[config.mk]
export PLATFORM = ihp-sg13g2
export DESIGN_NAME = imem_loader_flat
export DESIGN_NICKNAME = d
export VERILOG_FILES = /design/src/rtl/imem_pkg.sv /design/src/rtl/imem_loader_if.sv /design/src/rtl/imem_loader.sv /design/src/flat_wrapper.sv
export SDC_FILE = /design/constraint.sdc
export NUM_CORES = 1
export LEC_CHECK = 0
export BUFFER_PORTS_ARGS = -buffer_cell sg13g2_buf_2
export CORE_MARGIN = 20
export CORE_UTILIZATION = 30
export CTS_BUF_LIST = sg13g2_buf_4 sg13g2_buf_8 sg13g2_buf_16
export DETAILED_ROUTE_END_ITERATION = 16
export PLACE_DENSITY = 0.54
export SLEW_MARGIN = 20
export SYNTH_ARGS = -nofsm -noshare
export SYNTH_HDL_FRONTEND = slang
export SYNTH_SLANG_ARGS = --single-unit
[constraint.sdc]
create_clock -name clk -period 2.05 [get_ports clk]
set_input_delay 0.1025 -clock clk [delete_from_list [all_inputs] [get_ports clk]]
set_output_delay 0.1025 -clock clk [all_outputs]
set_load 0.02 [all_outputs]
[src/rtl/imem_pkg.sv]
// Shared definitions for the instruction-memory loader: FSM encoding, header width,
// instruction word size and the per-state status-flag decode.
package imem_pkg;

    localparam int LEN_W      = 16;
    localparam int WORD_BYTES = 4;

    typedef enum logic [2:0] {
        IDLE,
        LEN_HI,
        LEN_LO,
        DATA,
        CSUM,
        DONE,
        ERROR
    } state_t;

    // Status outputs held while resident in a state: {ready, cpu_hold, done, error}.
    function automatic logic [3:0] state_flags(input state_t s);
        case (s)
            LEN_HI, LEN_LO, DATA, CSUM: state_flags = 4'b1100;
            DONE:                       state_flags = 4'b0010;
            ERROR:                      state_flags = 4'b0101;
            default:                    state_flags = 4'b0100;
        endcase
    endfunction

endpackage

[src/rtl/imem_loader_if.sv]
// Byte-stream (valid/ready) and instruction-memory byte-write bundles used by imem_loader.
interface imem_stream_if;
    logic       valid;
    logic [7:0] data;
    logic       ready;

    modport master (output valid, output data, input ready);
    modport slave  (input valid, input data, output ready);
endinterface

interface imem_wr_if #(
    parameter int ADDR_W = 10
);
    logic              we;
    logic [ADDR_W-1:0] addr;
    logic [7:0]        wdata;

    modport master (output we, output addr, output wdata);
    modport slave  (input we, input addr, input wdata);
endinterface

[src/rtl/imem_loader.sv]
// Loads a length-prefixed big-endian program byte stream into instruction memory and holds the
// CPU until the image is complete. Optional trailing XOR checksum via IMEM_LOADER_CHECKSUM_EN.
//
// state  | meaning
// IDLE   | after reset, waiting for start
// LEN_HI | expecting length bits 15:8
// LEN_LO | expecting length bits 7:0, then validate
// DATA   | writing data bytes to consecutive addresses
// CSUM   | expecting XOR checksum of the data bytes
// DONE   | image complete, CPU released
// ERROR  | bad length or checksum, CPU held
module imem_loader
    import imem_pkg::*;
#(
    parameter int ADDR_W    = 10,
    parameter int BASE_ADDR = 0
) (
    input  logic            clk,
    input  logic            rst_n,
    input  logic            start,
    imem_stream_if.slave    s,
    imem_wr_if.master       mem,
    output logic            cpu_hold,
    output logic            done,
    output logic            error,
    output logic [ADDR_W:0] byte_count
);

    localparam int MEM_CAP = (1 << ADDR_W) - BASE_ADDR;
    localparam int ALIGN_W = $clog2(WORD_BYTES);

    state_t           state;
    logic [7:0]       len_hi;
    logic [LEN_W-1:0] len;
    logic [7:0]       csum;

    logic             xfer;
    logic [LEN_W-1:0] len_full;
    logic             last_byte;

    assign xfer      = s.valid && s.ready;
    assign len_full  = {len_hi, s.data};
    assign last_byte = (LEN_W'(byte_count) + LEN_W'(1)) == len;

    always_ff @(posedge clk) begin
        if (!rst_n) begin
            state                           <= IDLE;
            {s.ready, cpu_hold, done, error} <= state_flags(IDLE);
            mem.we                          <= 1'b0;
            mem.addr                        <= ADDR_W'(BASE_ADDR);
            mem.wdata                       <= 8'h00;
            byte_count                      <= '0;
            len_hi                          <= 8'h00;
            len                             <= '0;
            csum                            <= 8'h00;
        end else begin
            mem.we <= 1'b0;
            case (state)
                IDLE, DONE, ERROR: begin
                    if (start) begin
                        state                           <= LEN_HI;
                        {s.ready, cpu_hold, done, error} <= state_flags(LEN_HI);
                        byte_count                      <= '0;
                        csum                            <= 8'h00;
                    end
                end
                LEN_HI: begin
                    if (xfer) begin
                        len_hi <= s.data;
                        state  <= LEN_LO;
                    end
                end
                LEN_LO: begin
                    if (xfer) begin
                        len <= len_full;
                        // Zero length completes immediately; misaligned or oversize images are rejected.
                        if (len_full == '0) begin
                            state                           <= DONE;
                            {s.ready, cpu_hold, done, error} <= state_flags(DONE);
                        end else if ((len_full[ALIGN_W-1:0] != '0) ||
                                     (32'(len_full) > 32'(MEM_CAP))) begin
                            state                           <= ERROR;
                            {s.ready, cpu_hold, done, error} <= state_flags(ERROR);
                        end else begin
                            state <= DATA;
                        end
                    end
                end
                DATA: begin
                    if (xfer) begin
                        mem.we     <= 1'b1;
                        mem.addr   <= ADDR_W'(BASE_ADDR) + byte_count[ADDR_W-1:0];
                        mem.wdata  <= s.data;
                        byte_count <= byte_count + (ADDR_W+1)'(1);
                        csum       <= csum ^ s.data;
                        if (last_byte) begin
`ifdef IMEM_LOADER_CHECKSUM_EN
                            state <= CSUM;
`else
                            // done is presented in the same cycle as the final write.
                            state                           <= DONE;
                            {s.ready, cpu_hold, done, error} <= state_flags(DONE);
`endif
                        end
                    end
                end
                CSUM: begin
                    if (xfer) begin
                        if (s.data == csum) begin
                            state                           <= DONE;
                            {s.ready, cpu_hold, done, error} <= state_flags(DONE);
                        end else begin
                            state                           <= ERROR;
                            {s.ready, cpu_hold, done, error} <= state_flags(ERROR);
                        end
                    end
                end
                default: begin
                    state                           <= IDLE;
                    {s.ready, cpu_hold, done, error} <= state_flags(IDLE);
                end
            endcase
        end
    end

endmodule

[src/flat_wrapper.sv]
// flat-port wrapper written by rule: the top's interface ports become plain ports
module imem_loader_flat import imem_pkg::*;
#(
    parameter int ADDR_W    = 10,
    parameter int BASE_ADDR = 0
)
  (clk, rst_n, start, cpu_hold, done, error, byte_count, s_valid, s_data, s_ready, mem_we, mem_addr, mem_wdata);
  imem_stream_if s_i ();
  imem_wr_if #(.ADDR_W(ADDR_W)) mem_i ();
  input  logic clk;
  input  logic rst_n;
  input  logic start;
  output logic cpu_hold;
  output logic done;
  output logic error;
  output logic [ADDR_W:0] byte_count;
  input wire logic [$bits(s_i.valid)-1:0] s_valid;
  input wire logic [$bits(s_i.data)-1:0] s_data;
  output wire logic [$bits(s_i.ready)-1:0] s_ready;
  output wire logic [$bits(mem_i.we)-1:0] mem_we;
  output wire logic [$bits(mem_i.addr)-1:0] mem_addr;
  output wire logic [$bits(mem_i.wdata)-1:0] mem_wdata;
  assign s_i.valid = s_valid;
  assign s_i.data = s_data;
  assign s_ready = s_i.ready;
  assign mem_we = mem_i.we;
  assign mem_addr = mem_i.addr;
  assign mem_wdata = mem_i.wdata;
  imem_loader #(.ADDR_W(ADDR_W), .BASE_ADDR(BASE_ADDR)) u_core (.clk(clk), .rst_n(rst_n), .start(start), .s(s_i), .mem(mem_i), .cpu_hold(cpu_hold), .done(done), .error(error), .byte_count(byte_count));
endmodule
==> results of run 1 <==
critical path, stage by stage (launching register included):
cell and delay (ps):
dfrbpq_1 260, and4_1 280, and4_1 260, nand2_2 100, mux2_1 160, nor4_2 220
o21ai_1 180, a221oi_1 190
report_power, final:
part           switching, mW  internal, mW
logic                  0.294         0.179
clock network          0.501          1.18
registers             0.0357          1.89
final cells by class:
class,count,area [um^2],share of cell area (%)
clock inverter,11,59.88,0.6924
inverter,12,65.32,0.7554
clock buffer,17,749.3,8.666
tie,69,500.8,5.791
multi-input combinational,341,3204,37.05
sequential,69,3380,39.09
timing repair buffer,81,687.7,7.952
registers in the layout, summed over array words and instances (netlist names):
signal,count
u_core.error,1
u_core.mem.addr,10
u_core.mem.we,1
u_core.mem.wdata,8
u_core.len,16
u_core.byte_count,11
u_core.csum,8
u_core.done,1
u_core.state,3
u_core.len_hi,8
u_core.s.ready,1
u_core.cpu_hold,1
metrics by stage:
stage | hold slack, ps | power (mW) | std cells | cell area [um^2] | worst slack, ps
after global placement | 284.6 | 2.404 | 572 | 7838 | 363.2
after floorplan | 274.3 | 2.283 | 533 | 7577 | 356.3
after CTS | 20.94 | 4.112 | 600 | 8647 | 256.3
final | 38.11 | 4.085 | 600 | 8647 | 255.6
after detailed placement | 290.4 | 2.411 | 572 | 7838 | 269.7
after global routing | 28.72 | 4.231 | 600 | 8647 | 118.9
cell usage in the layout, fill, tap and decap left out, types with 23 or more instances in the layout:
master / instances
dfrbpq_1: 69
inv_1: 23
nor2_1: 30
o21ai_1: 28
buf_2: 46
a21oi_1: 68
nand2b_1: 34
tiehi: 69
buf_1: 34
nand2_1: 72
routing by layer:
layer / share of wire [%] / routed length [um]
Metal2: 50 / 7052
Metal4: 1.2 / 171
Metal3: 49 / 6948
Metal5: 0 / 0
worst paths after layout:
check / startpoint / endpoint / slack, ps
hold / removal: s_data[0] / u_core.len_hi[0]$_SDFFE_PN0P_ / 40
setup reg to reg: u_core.byte_count[0]$_SDFFE_PN0P_ / u_core.error$_SDFFE_PN0P_ / 260
hold reg to reg: u_core.mem.addr[3]$_SDFFE_PN0P_ / u_core.mem.addr[3]$_SDFFE_PN0P_ / 290
setup / recovery: u_core.byte_count[0]$_SDFFE_PN0P_ / u_core.error$_SDFFE_PN0P_ / 260
logic make-up after synthesis:
family,count (synthesis),share of synthesized area [%]
AOI/OAI and AO/OA,115,15.52
DFF,69,47.72
and+or+nand+nor,203,24.62
xor gates and xnor gates,16,3.279
buffers and inverters,54,6.942
other,1,0.1025
muxes,7,1.819
==> run summary, run 1 <==
HPWL after DPL: 10760 um
Seq cells post-synth: 69
Main synth FF type: dfrbpq_1
pin count of the biggest net entering global routing: 17
Tot GR Track Use: 5.364%
post-cts sizing count: 0
Final Hold Fails: 0
DIE HEIGHT: 193.7 um
fraction of layout cells with a size suffix above 1: 11.33%
Tapcells: 0
CTS Buf Count: 17
vias in the first global route: 3542
DRT Pass-1 Iters: 4
cell accounting for the most synthesized area: dfrbpq_1
WP data required: 2200 ps
Synth cell types: 34
routed vias: 3410
Setup violations, final: 0
setup tns final: 0 ps
Worst Path Max Fanout: 8
Metal3 usage: 9.484%
GRT Max-Usage Layer: Metal2
CTS root buf: buf_8
die footprint: 37500 um^2
hold bufs inserted after CTS: 0
Initial DRC Count: 122
status: complete, but fails checks
gpl congestion: 0.4933
Slew @ Worst Pin: 605.4 ps
Nets: 603
max-fanout violation count: 1
P&R area growth vs syn: 22.08%
first-pass GRT wire length: 22710 um
CTS tree: built
CP arrival: 1940 ps
DRC Markers: 0
grt total ovfl: 0
Syn. warnings: 1
Metal2 Usage GRT: 12.23%
post-CTS setup buffer count: 0
Ant. Diodes: 0
Lkg Pwr: 905.5 nW
Worst Setup End Kind: flop
DRT antenna net count: 0
global routing usage on Metal4: 0%
WS Path Type: reg -> reg
most numerous cell in the Yosys netlist: nand2_1
Max Root-Sink Buffers: 2
Post-Syn Instances: 465
fmax: 0.5573 GHz
H-tree levels: 4
starting density of the core: 31.38%
initial antenna violation count: 0
post-layout util: 38.31%
Die W: 193.7 um
wire per inst: 23.62 um
worst vdd ir: 14.58 mV
Rows: 39
Seq/Total Area, Yosys: 47.72%
RSZ-0062 raised after global routing: no
Slew Viols, Final: 0
Total Wirelength: 14170 um
input/output buffers: 45
skew final: 8.107 ps
Max-slew headroom: 75.86%
element type at the critical path start: flop
commonest cells in the netlist: nand2_1 (72), dfrbpq_1 (69), a21oi_1 (68), buf_1 (35), nand2b_1 (34)
vias per cell: 5.683
Synth top area share: 47.72%
Pwr Density: 472.4 nW/um^2
Post-Syn Area: 7083 um^2
Post-Syn Area per Cell: 15.23 um^2
# IOs: 46
R2R depth: 7
maxcap violations: 0
Hold Crit Class: in -> reg
worst skew pair latency: 300 ps
hold depth: 3
Synth area leaders: dfrbpq_1 (48%), a21oi_1 (8.7%), nand2_1 (7.4%), nand2b_1 (4.4%), buf_1 (3.6%)
clk sinks: 69
number of fill cells: 1463
fin crit period: 1794 ps
CORE AREA: 22570 um^2
fin crit share: 87.53%
violated checks: fanout limit
Clock transition at path regs: 30 ps
(Power assumes the default switching activity.)
==> run 2, diff against run 1 <==
clock period = 2.1 ns   (was 2.05 ns; I/O delays follow)
==> run summary, run 2 (synthesized netlist as in run 1, its figures left out) <==
CP most frequent cell: and4_1
most common cell after layout, fill and taps aside: nand2_1
RSZ-0062 raised after global routing: no
hold bufs inserted after CTS: 0
Hold Crit Class: in -> reg
H-tree levels: 4
Clock transition at path regs: 30 ps
post-layout util: 38.25%
worst vdd ir: 3.042 mV
starting density of the core: 31.38%
Ant. Diodes: 0
Worst Slack Setup Final: 329.2 ps
Lkg Pwr: 910.5 nW
CP peak stage delay: 280 ps
# IOs: 46
number of flip-flops in the largest register: 16
Slew Viols, Final: 0
Critical Path, Cell by Cell: and4_1 > and4_1 > nand2_2 > mux2_1 > nor4_2 > o21ai_1 > a221oi_1
WS Path Type: reg -> reg
WL Metal2: 7057 um
Multi-input gate area: 3204 um^2
element type at the critical path start: flop
DRC Markers: 0
largest reg by FF count: u_core.len
fin crit share: 84.32%
number of fill cells: 1449
clk sinks: 69
Tot GR Track Use: 5.293%
Slew @ Worst Pin: 513.6 ps
DRT Pass-1 Iters: 4
wire per inst: 23.35 um
P&R area growth vs syn: 21.90%
CTS root buf: buf_8
CP arrival: 1930 ps
Final Hold Fails: 0
cell family with most CP delay: simple AND/OR/NAND/NOR gates
max-fanout violation count: 1
Max-slew headroom: 79.52%
highest-delay cell along the critical path: and4_1
Worst Setup End Kind: flop
Max Root-Sink Buffers: 2
post-cts sizing count: 0
Nets: 603
grt total ovfl: 0
DR WL Metal3: 6836 um
worst skew pair latency: 300 ps
DRT antenna net count: 0
CP bufs+invs: 0
Total Wirelength: 14010 um
fmax: 0.5647 GHz
input/output buffers: 45
DIE HEIGHT: 193.7 um
Setup violations, final: 0
CTS Buf Count: 17
violated checks: fanout limit
post-CTS setup buffer count: 0
die footprint: 37500 um^2
Die W: 193.7 um
maxcap violations: 0
Tapcells: 0
FF/Latch Area: 3380 um^2
WHS: 44.95 ps
CTS tree: built
status: complete, but fails checks
WP data required: 2260 ps
gpl congestion: 0.4909
first-pass GRT wire length: 22080 um
dpl cells: 572
routed vias: 3338
Pwr Density: 459.9 nW/um^2
top flop regs: u_core.len x16, u_core.byte_count x11, u_core.mem.addr x10
setup tns final: 0 ps
Rows: 39
vias per cell: 5.563
Non-Filler Instances: 600
initial antenna violation count: 0
skew final: 7.101 ps
vias in the first global route: 3539
Worst Path Max Fanout: 8
Initial DRC Count: 100
most frequent cells in the layout: nand2_1 (72), dfrbpq_1 (69), tiehi (69)
HPWL after DPL: 10700 um
fraction of layout cells with a size suffix above 1: 11.50%
WL Metal4: 115 um
pin count of the biggest net entering global routing: 17
fin crit period: 1771 ps
CORE AREA: 22570 um^2
DP Worst Slack: 315.0 ps
## run 2: cell count changes in the layout (fill, tap and decap cells not counted)
cell | before | now
buf_8 | 2 | 1
buf_1 | 34 | 33
buf_2 | 46 | 48
## run 2: layout make-up
type	count	share of cell area (%)
clock inverter	11	0.6934
timing repair buffer	81	7.817
sequential	69	39.15
inverter	12	0.7565
multi-input combinational	341	37.11
clock buffer	17	8.678
tie	69	5.800
## run 2: worst paths after layout
path / startpoint / to / slack, ps / depth (start not counted)
max: u_core.byte_count[0]$_SDFFE_PN0P_ / u_core.error$_SDFFE_PN0P_ / 330 / 7
min: s_data[5] / u_core.len_hi[5]$_SDFFE_PN0P_ / 40 / 3
max reg2reg: u_core.byte_count[0]$_SDFFE_PN0P_ / u_core.error$_SDFFE_PN0P_ / 330 / 7
min reg2reg: u_core.mem.addr[3]$_SDFFE_PN0P_ / u_core.mem.addr[3]$_SDFFE_PN0P_ / 290 / 2
## run 2: where the power goes
group          switching (mW)  internal, mW
sequential             0.0338          1.85
combinational           0.284         0.174
clock                   0.476          1.15
## run 2: per-layer routing
| layer | track usage [%] | up-vias | share of wire, % |
|---|---|---|---|
| Metal1 | - | 1805 | - |
| Metal2 | 11.99 | 1503 | 50 |
| Metal3 | 9.419 | 30 | 49 |
| Metal4 | 0 | 0 | 0.82 |
| Metal5 | 0 | - | 0 |
## run 2: through the flow
step / area (um^2) / power [mW]
final: 8635 / 3.971
after global routing: 8635 / 4.124
after CTS: 8635 / 4.004
after detailed placement: 7826 / 2.354
after global placement: 7826 / 2.347
after floorplan: 7577 / 2.228
## run 2: worst reg2reg max path, stage by stage, from the launching register on
cell and delay [ps]:
dfrbpq_1 260, and4_1 280, and4_1 260, nand2_2 100
mux2_1 160, nor4_2 210, o21ai_1 180, a221oi_1 180
